`src/rtl/fifo_wr_arbiter.sv`:
```
// Round-robin write arbiter: several producers share one FIFO write port.
// Grants are registered one-cycle pulses issued together with the winning
// producer's data. The block also counts acknowledged writes and flags
// failed ones.
module fifo_wr_arbiter #(
  parameter int NUM_REQ    = 4,
  parameter int FIFO_WIDTH = 16
) (
  input  logic                          clk,
  input  logic                          rst_n,
  input  logic                          en,
  input  logic [NUM_REQ-1:0]            req,
  input  logic [NUM_REQ*FIFO_WIDTH-1:0] data,
  output logic [NUM_REQ-1:0]            gnt,
  output logic                          fifo_wr_en,
  output logic [FIFO_WIDTH-1:0]         fifo_data_in,
  input  logic                          fifo_full,
  input  logic                          fifo_almostfull,
  input  logic                          fifo_wr_ack,
  input  logic                          fifo_overflow,
  output logic                          busy,
  output logic                          err,
  output logic [15:0]                   wr_count
);

  localparam int LG_W = (NUM_REQ > 1) ? $clog2(NUM_REQ) : 1;

  typedef enum logic [1:0] {
    IDLE  = 2'd0,
    ISSUE = 2'd1,
    STALL = 2'd2
  } state_t;

  state_t                  state, state_next;
  logic [LG_W-1:0]         last_grant, last_grant_next;
  logic [LG_W-1:0]         win_idx;
  logic [NUM_REQ-1:0]      eligible, upper_mask, pick, win_oh, gnt_next;
  logic [FIFO_WIDTH-1:0]   win_data, data_next;
  logic                    issue, wr_en_next;

  // A port that was just granted sits out one cycle; a write is held off
  // when the FIFO is full, or almost full with a write already in flight.
  always_comb begin
    eligible = req & ~gnt;
    issue    = en && !fifo_full && !(fifo_almostfull && fifo_wr_en) && (|eligible);
  end

  // Round-robin pick: lowest eligible port above last_grant, else lowest
  // eligible port overall (the wrap-around).
  always_comb begin
    // NOTE: every combinational output gets a default before any branch or
    // loop, so no path leaves a variable unassigned and no latch is inferred.
    upper_mask = '0;
    win_idx    = '0;
    win_oh     = '0;
    win_data   = '0;
    for (int i = 0; i < NUM_REQ; i++) begin
      upper_mask[i] = (LG_W'(i) > last_grant);
    end
    pick = ((eligible & upper_mask) != '0) ? (eligible & upper_mask) : eligible;
    // Descending scan so the lowest set bit of pick is the one left standing.
    for (int i = NUM_REQ - 1; i >= 0; i--) begin
      if (pick[i]) begin
        win_idx    = LG_W'(i);
        win_oh     = '0;
        win_oh[i]  = 1'b1;
        win_data   = data[i*FIFO_WIDTH +: FIFO_WIDTH];
      end
    end
  end

  // Next state and next registered outputs.
  always_comb begin
    state_next      = IDLE;
    gnt_next        = '0;
    wr_en_next      = 1'b0;
    data_next       = fifo_data_in;
    last_grant_next = last_grant;
    if (issue) begin
      state_next      = ISSUE;
      gnt_next        = win_oh;
      wr_en_next      = 1'b1;
      data_next       = win_data;
      last_grant_next = win_idx;
    end else if (|req) begin
      state_next = STALL;
    end
  end

  // State register plus the registered grant/write outputs. last_grant
  // resets to the top port so the first grant starts the search at port 0.
  always_ff @(posedge clk or negedge rst_n) begin
    if (!rst_n) begin
      state        <= IDLE;
      gnt          <= '0;
      fifo_wr_en   <= 1'b0;
      fifo_data_in <= '0;
      last_grant   <= LG_W'(NUM_REQ - 1);
    end else begin
      // NOTE: sequential state uses non-blocking assignments only, so every
      // register samples the pre-edge values regardless of statement order.
      state        <= state_next;
      gnt          <= gnt_next;
      fifo_wr_en   <= wr_en_next;
      fifo_data_in <= data_next;
      last_grant   <= last_grant_next;
    end
  end

  // FIFO response to last cycle's write: count acks, latch any failure.
  always_ff @(posedge clk or negedge rst_n) begin
    if (!rst_n) begin
      err      <= 1'b0;
      wr_count <= '0;
    end else if (fifo_wr_en) begin
      if (fifo_wr_ack) begin
        wr_count <= wr_count + 16'd1;
      end
      if (!fifo_wr_ack || fifo_overflow) begin
        err <= 1'b1;
      end
    end
  end

  assign busy = (state != IDLE);

endmodule

```
`config.mk`:
```
export PLATFORM = asap7
export DESIGN_NAME = fifo_wr_arbiter
export DESIGN_NICKNAME = d
export VERILOG_FILES = /design/src/rtl/fifo_wr_arbiter.sv
export SDC_FILE = /design/constraint.sdc
export NUM_CORES = 1
export LEC_CHECK = 0
export BUFFER_PORTS_ARGS = -buffer_cell BUFx3_ASAP7_75t_R
export CAP_MARGIN = 20
export CORE_MARGIN = 1
export CORE_UTILIZATION = 50
export CORNER = WC
export CTS_BUF_LIST = BUFx8_ASAP7_75t_R
export DETAILED_ROUTE_END_ITERATION = 12
export HOLD_SLACK_MARGIN = 10.0
export PLACE_DENSITY = 0.85
export SLEW_MARGIN = 20
export SYNTH_ARGS = -nofsm -noshare
export SYNTH_HDL_FRONTEND = slang
export SYNTH_SLANG_ARGS = --single-unit
```
`constraint.sdc`:
```
# times in ps, capacitances in fF
create_clock -name clk -period 1120 [get_ports clk]
set_input_delay 112 -clock clk [delete_from_list [all_inputs] [get_ports clk]]
set_output_delay 112 -clock clk [all_outputs]
set_load 5 [all_outputs]
```
==> results of run 1 <==
[metrics by stage]
stage	setup WS, ps	power (uW)
after floorplan	699	106
after global placement	595	125
after detailed placement	586	128
after CTS	585	155
after global routing	561	160
final	578	155
[final cells by class]
cell class	count	area, um2	area share [%]
Multi-Input combinational cell	190	22.5	40.7
Sequential cell	41	15.5	28.2
Tap cell	66	1.92	3.49
Timing Repair Buffer	116	10.2	18.6
Tie cell	41	1.79	3.25
Inverter	43	1.90	3.44
Clock inverter	1	0.0583	0.106
Clock buffer	7	1.22	2.22
[final timing paths]
path,end,start,cells past startpoint
setup / recovery,fifo_data_in[12],gnt[1],5
hold / removal,wr_count[15],rst_n,1
setup reg to reg,fifo_data_in[12],gnt[1],5
hold reg to reg,wr_count[12],wr_count[12],1
max in group asynchronous,last_grant[0],rst_n,1
min in group clk,wr_count[12],wr_count[12],1
[layout by cell type (no fill, tap or decap), drive strengths merged, types with 3 or more instances in the layout]
cell	instances
BUF	123
INV	44
DFFASRHQN	41
TIEHI	41
OA21	35
AO221	34
AO32	17
AND4	17
AND3	16
AND2	13
XNOR2	10
NAND2	7
OR3	6
OR4	6
OAI21	4
AO21	3
OR5	3
OR2	3
[metal layers]
layer  global-route usage (%)  vias up  share of wire (%)
M4                       3.51       58                 14
M2                       20.7     1940                 32
M1                          -     1364                  -
M6                          0        0                  0
M5                       3.61        0                5.4
M7                          0        -                  0
M3                       19.7      312                 48
[power groups by stage]
stage / registers, uW / clock network [uW] / logic [uW]
6_report: 46.7 / 27.8 / 80.3
5_1_grt: 47.3 / 28.7 / 83.8
4_1_cts: 46.7 / 27.7 / 80.6
3_5_place_dp: 47.4 / 0 / 80.4
3_3_place_gp: 48.3 / 0 / 77.0
2_1_floorplan: 46.0 / 0 / 59.8
[worst max-delay path: stages (launching register included)]
cell	delay [ps]
DFFASRHQNx1	183
AND2x2	102
OR3x1	46
NAND2x1	21
INVx1	84
AO221x2	70
[registers in the layout, indices dropped and copies added (netlist names)]
register and cells:
err 1, fifo_data_in 16, gnt 4, last_grant 2
state 2, wr_count 16
[cells by family (layout without fill, tap and decap cells)]
kind of cell,count (synthesis),after routing,synth area share (%)
AO/OA/AOI/OAI,105,105,32.2
buffers and inverters,68,167,9.91
AND/OR/NAND/NOR,75,75,17.2
other,1,41,0.104
flip-flops,41,41,36.8
XOR/XNOR,10,10,3.83
==> results.ini, run 1 <==
[cells_and_area]
layout.cells.non_filler = 505
diode_count = 0
fill_cells = 431
area_delta_synth_final_pct = 30.6
layout-drive-gt1-share_pct = 47.8
fin_area_um2 = 55.2
num-nets-final = 513
layout.core_utilization_pct = 67.8

[power_and_ir_drop]
netSwitchingPower_uw = 58.2
p_leak_uw = 0.559
power.switching_fraction_pct = 37.6
worst_ir_drop_vdd_mv = 1.11
p_per_area_nw_per_um2 = 2810
comb_power_share_pct = 51.8
pwr-share-seq_pct = 30.2
pwr-share-clk_pct = 18.0
p_int_uw = 96.1

[timing]
tightest_slew_ps = 233
max_slew_margin_pct = 27.3
setup_viol = 0
post-route-period-util_pct = 48.4
report.final.slew_viol_count = 0
rsz_0062_raised_after_global_routing = no
fmax_mhz = 1850
fin_worst_hold_slack_ps = 72.0
timing_hold_violations_final = 0
layout_min_cycle_time_ps = 542
setup_tns_ps = 0
finalClockSkew_ps = 3.26

[global_route]
grt_first_pass_wirelength_mm = 1.58
overflow = 0
global_route_usage_sum_pct = 9.71
grt_max_degree = 42
via_count_of_the_first_global_routing_pass = 3521

[yosys]
synth_area_um2 = 42.2
yosys-top-cells-area = DFFASRHQNx1, OA21x2, AO221x2
synth-async-reset-ratio_pct = 100
ys_types = 39
yosysWarnings = 1
dominantRegCellSynth = DFFASRHQNx1
synth-seq-area-share_pct = 36.8
synth.most_common_cell = INVx1
synthCells = 300
post_synth.cell_area_avg_um2 = 0.141
yosysTopAreaCell = DFFASRHQNx1
synth_top_area_share_pct = 36.8
synth_top_cells_by_count = INVx1, DFFASRHQNx1, OA21x2
ys_seq_elements = 41

[route]
drtIter0Drc = 93
detailroute.via_count = 3674
firstDrtPassIters = 2
detail-route-antenna-nets = 0
totalWireLength_mm = 1.00
post_drt_wl_per_cell_um = 1.99
m2Wirelength_um = 324
remaining_drc_errors = 0
m4RoutedLength_um = 143
routed_via_density = 7.28
m3_wirelength_um = 482

[setup_path]
worstSetupEndpointType = register
worstPathArrival_ps = 581
required_ps = 1159
timing.critical_path.from_type = register
critical_path.max_fanout = 21
timing.setup.critical_path_class = reg2reg
setup.reg_to_reg.worst_slack_ps = 578

[run_status]
run_status = completed

[clock_network]
clockRootBuffer = BUFx8
clock_slew_at_the_register_clock_pins_of_the_worst_setup_and_hold_paths_ps = 24
cts_tree = built
clkLatencyLatePin_ps = 68
clk_path_buf_depth = 2
tritoncts_num_sinks = 41
cts.repair_timing.setup_buffer_count = 0
cts_max_level = 2
postCtsHoldBufs = 0
postCtsResizedCells = 0
numCtsBuffers = 5

[placed_design]
dp_hpwl_um = 789
gp_routability_congestion = 0.523
dp.cells = 497
port_buf_inserts = 113
placed_area_um2 = 53.9

[floorplan]
die_area_um2 = 125
placeableCoreArea_um2 = 81.3
core.rowCount = 33
start_util_pct = 51.9
chipHeight_um = 11.2
die_w_um = 11.2
floorplan.io_pins = 114

[run]
cap_viol_max_count = 0

[worst_hold_path]
hold_path.class = in2async

Power figures use the tool's default switching activity.
==> run 2: changes to the inputs <==
--- a/config.mk
+++ b/config.mk
@@ -5,6 +5,7 @@
 export SDC_FILE = /design/constraint.sdc
 export NUM_CORES = 1
 export LEC_CHECK = 0
+export ABC_AREA = 1
 export BUFFER_PORTS_ARGS = -buffer_cell BUFx3_ASAP7_75t_R
 export CAP_MARGIN = 20
 export CORE_MARGIN = 1
==> constraint.sdc (replaced) <==
# times in ps, capacitances in fF
create_clock -name clk -period 550 [get_ports clk]
set_input_delay 55 -clock clk [delete_from_list [all_inputs] [get_ports clk]]
set_output_delay 55 -clock clk [all_outputs]
set_load 5 [all_outputs]
==> results.ini, run 2 <==
[route]
m2Wirelength_um = 266  ; -18%
uppermost_layer_routed = M5
drtIter0Drc = 66  ; -29%
m4RoutedLength_um = 123  ; -14%
post_drt_wl_per_cell_um = 1.58  ; -20%
firstDrtPassIters = 3  ; +1
detail-route-antenna-nets = 0  ; unchanged
m3_wirelength_um = 418  ; -13%
detailroute.via_count = 3243  ; -12%
remaining_drc_errors = 0  ; unchanged
routed_via_density = 5.96  ; -18%
totalWireLength_um = 861  ; -14%

[setup_path]
critPathMaxStageDelay_ps = 102  ; -81 ps
required_ps = 588  ; -571 ps
worstSetupEndpointType = register
critical_path.slowest_cell = DFFASRHQNx1
critical_path.max_fanout = 19  ; -9.5%
crit_path_cell_trace = INVx1, NAND2x1, NAND2x1, NAND2x1, AOI21x1, NOR2x2, AND3x1
timing.critical_path.mode_cell = NAND2x1
timing.setup.critical_path_class = reg2reg
worstPathArrival_ps = 489  ; -92 ps
timing.critical_path.from_type = register

[yosys]
synth.most_common_cell = INVx1
yosysTopAreaCell = DFFASRHQNx1
post_synth.cell_area_avg_um2 = 0.130  ; -8.0%
yosysWarnings = 1  ; unchanged
synth-async-reset-ratio_pct = 100  ; unchanged
synth_area_um2 = 42.0  ; -0.66%
ys_seq_elements = 41  ; unchanged
synthCells = 324  ; +8.0%
dominantRegCellSynth = DFFASRHQNx1
synth-seq-area-share_pct = 37.0  ; +0.24 points
yosys-top-cells-area = DFFASRHQNx1, AOI21x1, NAND3x1
ys_types = 25  ; -36%
synth_top_area_share_pct = 37.0  ; +0.24 points
synth_top_cells_by_count = INVx1, DFFASRHQNx1, AOI21x1

[clock_network]
tritoncts_num_sinks = 41  ; unchanged
numCtsBuffers = 5  ; unchanged
cts_tree = built
clk_path_buf_depth = 2  ; unchanged
clkLatencyLatePin_ps = 68  ; about the same
postCtsResizedCells = 0  ; unchanged
cts.repair_timing.setup_buffer_count = 0  ; unchanged
cts_max_level = 2  ; unchanged
postCtsHoldBufs = 0  ; unchanged
clockRootBuffer = BUFx8
clock_slew_at_the_register_clock_pins_of_the_worst_setup_and_hold_paths_ps = 25  ; about the same

[placed_design]
port_buf_inserts = 113  ; unchanged
gp_routability_congestion = 0.521  ; -0.36%
dp_hpwl_um = 718  ; -9.0%
pre_cts_ws_ps = 102  ; -484 ps

[global_route]
via_count_of_the_first_global_routing_pass = 3318  ; -5.8%
overflow = 0  ; unchanged
grt_first_pass_wirelength_mm = 1.42  ; -10%
grt_max_degree = 42  ; unchanged
global_route_usage_sum_pct = 8.68  ; -1.0 points

[timing]
setup_tns_ps = 0  ; unchanged
layout_min_cycle_time_ps = 451  ; -91.0 ps
tightest_slew_ps = 199  ; -33.9 ps
max_slew_margin_pct = 37.8  ; +11 points
fmax_mhz = 2220  ; +20%
rsz_0062_raised_after_global_routing = no
timing_hold_violations_final = 0  ; unchanged
final.setup.worst_slack_ps = 99.1  ; -479 ps
finalClockSkew_ps = 3.31  ; +0.0530 ps
post-route-period-util_pct = 82.0  ; +34 points
report.final.slew_viol_count = 0  ; unchanged
setup_viol = 0  ; unchanged

[cells_and_area]
layout-drive-gt1-share_pct = 32.2  ; -16 points
area_delta_synth_final_pct = 33.2
mostFrequentLayoutCells = BUFx3, INVx1, DFFASRHQNx1, TIEHIx1, AOI21x1
diode_count = 0  ; unchanged
num-nets-final = 552  ; +7.6%
most_frequent_standard_cell_in_the_layout_excluding_fill_and_tap_cells = BUFx3
largest_registers = fifo_data_in (16), wr_count (16), gnt (4)

[power_and_ir_drop]
power_uw = 301  ; +94%
p_leak_uw = 0.552  ; -1.3%
worst_ir_drop_vdd_mv = 2.16  ; +94%
p_per_area_nw_per_um2 = 5380  ; +92%

[worst_hold_path]
hold_path.class = in2reg

[run]
cap_viol_max_count = 0  ; unchanged

[floorplan]
chipHeight_um = 11.2  ; -0.28%
start_util_pct = 51.6  ; -0.34 points
floorplan.io_pins = 114  ; unchanged
placeableCoreArea_um2 = 81.3  ; unchanged
die_w_um = 11.2  ; -0.28%
core.rowCount = 33  ; unchanged
die_area_um2 = 125  ; -0.55%

[run_status]
run_status = completed

[run 2: changes by cell type in the layout (fill, tap and decap cells not counted), sizes merged, moves of 11 or more]
| cell | previous run | this run |
|---|---|---|
| INV | 44 | 71 |
| NAND3 | 1 | 18 |
| OAI21 | 4 | 20 |
| AO32 | 17 | 0 |
| OR3 | 6 | 17 |
| NOR2 | 1 | 35 |
| XOR2 | 0 | 13 |
| AO221 | 34 | 0 |
| OA21 | 35 | 1 |
| AND4 | 17 | 2 |
| AOI21 | 1 | 35 |
| AO21 | 3 | 23 |
| NAND2 | 7 | 21 |
[run 2: metrics by stage]
step           cells  hold WS, ps  instance area, um2  util, %
2_1_floorplan    364         12.2                43.7        -
3_3_place_gp     536         81.6                54.8     67.4
3_5_place_dp     536         82.8                54.8     67.4
4_1_cts          544         15.0                55.9     68.7
5_1_grt          544         16.2                55.9     68.7
6_report         544         14.4                55.9     68.7
[run 2: final timing paths]
path	depth (start not counted)	end	from	slack [ps]
worst max-delay path	7	gnt[3]	last_grant[1]	99
worst min-delay path	3	fifo_data_in[6]	data[22]	14
worst max register to register	7	gnt[3]	last_grant[1]	99
worst min register to register	1	err	err	83
max in group asynchronous	1	last_grant[1]	rst_n	437
min in group asynchronous	1	err	rst_n	17
[run 2: cells by family after synthesis]
| logic type | count (synthesis) | share of synthesized area, % |
|---|---|---|
| flops | 41 | 37.0 |
| xor+xnor | 13 | 4.97 |
| buf+inv | 81 | 10.0 |
| compound gates | 80 | 20.6 |
| other cells | 1 | 0.104 |
| simple gates | 108 | 27.2 |
[run 2: area by class of cell]
| type | instances | area (um2) |
|---|---|---|
| well taps | 66 | 1.92 |
| fillers | 474 | 25.4 |
| flip-flops and latches | 41 | 15.5 |
| tie cells | 41 | 1.79 |
| inverters | 68 | 3.02 |
| clock inverters | 3 | 0.204 |
| clock buffers | 5 | 0.875 |
| multi-input cells | 201 | 22.2 |
| repair buffers | 119 | 10.4 |
[run 2: report_power, final]
group / switching [uW] / internal (uW) / leakage, uW
Combinational: 92.8 / 63.1 / 0.432
Clock: 23.7 / 25.8 / 0.0193
Sequential: 11.4 / 83.3 / 0.101
Total: 128 / 172 / 0.552
[run 2: routing by layer]
metal / up-vias / GRT usage [%]
M4: 54 / 5.26
M5: 0 / 2.97
M2: 1693 / 16.1
M1: 1285 / -
M6: 0 / 0
M7: - / 0
M3: 211 / 18.2
[run 2: worst max-delay path: cells and delay by family (launching register included)]
family,cells,cell delay [ps]
flip-flops,1,102
buffers and inverters,1,41
AO/OA/AOI/OAI,1,33
AND/OR/NAND/NOR,5,241
==> run 3: changes to the inputs <==
==> constraint.sdc (replaced) <==
# times in ps, capacitances in fF
create_clock -name clk -period 455 [get_ports clk]
set_input_delay 45.5 -clock clk [delete_from_list [all_inputs] [get_ports clk]]
set_output_delay 45.5 -clock clk [all_outputs]
set_load 5 [all_outputs]
==> results.ini, run 3 (synthesis results as in run 2) <==
[power_and_ir_drop]
p_per_area_nw_per_um2 = 6360  ; +18%
worst_ir_drop_vdd_mv = 2.70  ; +25%
p_leak_uw = 0.576  ; +4.4%

[cells_and_area]
most_frequent_standard_cell_in_the_layout_excluding_fill_and_tap_cells = BUFx3
area_delta_synth_final_pct = 37.1
fill_cells = 463  ; -2.3%
diode_count = 0  ; unchanged
largest_registers = fifo_data_in (16), wr_count (16), gnt (4)
num-nets-final = 573  ; +3.8%
layout-drive-gt1-share_pct = 34.9  ; +2.7 points
mostFrequentLayoutCells = BUFx3, INVx1, DFFASRHQNx1, TIEHIx1, AOI21x1

[clock_network]
clk_path_buf_depth = 2  ; unchanged
cts_max_level = 2  ; unchanged
clockRootBuffer = BUFx8
clkLatencyLatePin_ps = 67  ; about the same
numCtsBuffers = 5  ; unchanged
tritoncts_num_sinks = 41  ; unchanged
clock_slew_at_the_register_clock_pins_of_the_worst_setup_and_hold_paths_ps = 24  ; about the same
cts.repair_timing.setup_buffer_count = 0  ; unchanged
cts_tree = built

[floorplan]
placeableCoreArea_um2 = 81.3  ; unchanged
die_area_um2 = 125  ; unchanged
chipHeight_um = 11.2  ; unchanged
die_w_um = 11.2  ; unchanged
core.rowCount = 33  ; unchanged
floorplan.io_pins = 114  ; unchanged
start_util_pct = 51.6  ; unchanged

[global_route]
overflow = 0  ; unchanged
grt_max_degree = 42  ; unchanged
global_route_usage_sum_pct = 9.32  ; +0.64 points
via_count_of_the_first_global_routing_pass = 3415  ; +2.9%
grt_first_pass_wirelength_mm = 1.50  ; +5.1%

[setup_path]
timing.critical_path.from_type = register
worstPathArrival_ps = 494  ; +4 ps
critPathMaxStageDelay_ps = 103  ; about the same
crit_path_cell_trace = NAND2x1, NOR2x1, NOR2x2, NAND2x1, AOI21x1, NOR2x2, BUFx2, NAND3x1, AOI21x1
timing.setup.critical_path_class = reg2reg
critical_path.slowest_cell = DFFASRHQNx1
required_ps = 514  ; -74 ps
critical_path.reg2reg.endpoint = fifo_data_in[12]
worst_flop_to_flop_path_startpoint = gnt[1]
reg2reg_depth = 9  ; +2
worstSetupEndpointType = register
setup.reg_to_reg.worst_slack_ps = 20  ; -79 ps
critical_path.max_fanout = 6  ; -13

[timing]
setup_tns_ps = 0  ; unchanged
final.setup.worst_slack_ps = 20.3  ; -78.7 ps
fmax_mhz = 2300  ; +3.7%
tightest_slew_ps = 201  ; +1.63 ps
finalClockSkew_ps = 3.23  ; -0.0774 ps
rsz_0062_raised_after_global_routing = no
setup_viol = 0  ; unchanged
post-route-period-util_pct = 95.5  ; +14 points
layout_min_cycle_time_ps = 435  ; -16.3 ps
timing_hold_violations_final = 0  ; unchanged
max_slew_margin_pct = 37.3  ; -0.51 points
report.final.slew_viol_count = 0  ; unchanged

[route]
remaining_drc_errors = 0  ; unchanged
post_drt_wl_per_cell_um = 1.62  ; +2.3%
detail-route-antenna-nets = 0  ; unchanged
totalWireLength_um = 913  ; +6.0%
detailroute.via_count = 3327  ; +2.6%
routed_via_density = 5.90  ; -1.0%
drtIter0Drc = 67  ; +1.5%
firstDrtPassIters = 2  ; -1

[placed_design]
dp_hpwl_um = 730  ; +1.8%
gp_routability_congestion = 0.530  ; +1.7%
port_buf_inserts = 113  ; unchanged
pre_cts_ws_ps = 25.6  ; -76.1 ps

[run]
cap_viol_max_count = 0  ; unchanged

[worst_hold_path]
beginning_of_the_worst_hold_path = data[25]
min_path_cells = 3  ; unchanged
hold_path.class = in2reg
min_delay_worst_endpoint = fifo_data_in[9]

[run_status]
run_status = completed

-- run 3: critical path, delay by kind of cell (launching register included) --
kind	cells	cell delay [ps]
flops	1	103
buf+inv	1	54
compound gates	2	62
simple gates	6	205
-- run 3: worst max-delay path by stage --
stage / startpoint / to / slack [ps] / cells past startpoint
5_1_grt: gnt[2] / fifo_data_in[12] / 0.5 / 9
3_3_place_gp: last_grant[1] / fifo_data_in[7] / 36 / 8
6_report: gnt[1] / fifo_data_in[12] / 20 / 9
3_5_place_dp: last_grant[1] / fifo_data_in[9] / 26 / 8
2_1_floorplan: state[0] / wr_count[10] / 15 / 8
4_1_cts: gnt[1] / fifo_data_in[9] / 18 / 9
-- run 3: layout make-up --
type | instances | area, um2 | share of cell area (%)
multi-input cells | 201 | 22.2 | 38.5
flip-flops and latches | 41 | 15.5 | 27.0
repair buffers | 140 | 12.1 | 21.0
inverters | 68 | 3.02 | 5.25
well taps | 66 | 1.92 | 3.35
tie cells | 41 | 1.79 | 3.12
clock buffers | 5 | 0.875 | 1.52
clock inverters | 2 | 0.131 | 0.228
-- run 3: per-stage QoR --
step	util [%]	total power, uW	cells	cell area [um2]	hold slack [ps]
after floorplan	-	256	364	43.7	2.66
after global placement	68.1	306	541	55.4	80.7
after detailed placement	68.1	309	541	55.4	80.7
final	70.8	366	564	57.5	11.2
after global routing	70.8	379	564	57.5	11.7
after CTS	70.5	367	561	57.3	10.0
-- run 3: timing repair --
action,CTS,global route
gates resized for setup,0,0
hold buffers,13,3
endpoints found under the hold margin,13,3
-- run 3: report_power, final --
group	switching (uW)	internal [uW]	leakage [uW]	total, uW
registers	13.5	101	0.101	114
clock network	27.6	30.4	0.0183	58.0
logic	114	79.5	0.457	194
-- run 3: layer usage --
| metal | track usage (%) | up-vias | routed length (um) |
|---|---|---|---|
| M1 | - | 1326 | - |
| M2 | 16.8 | 1728 | 270 |
| M3 | 19.7 | 214 | 452 |
| M4 | 5.55 | 59 | 130 |
| M5 | 3.51 | 0 | 58 |
| M6 | 0 | 0 | 0 |
| M7 | 0 | - | 0 |
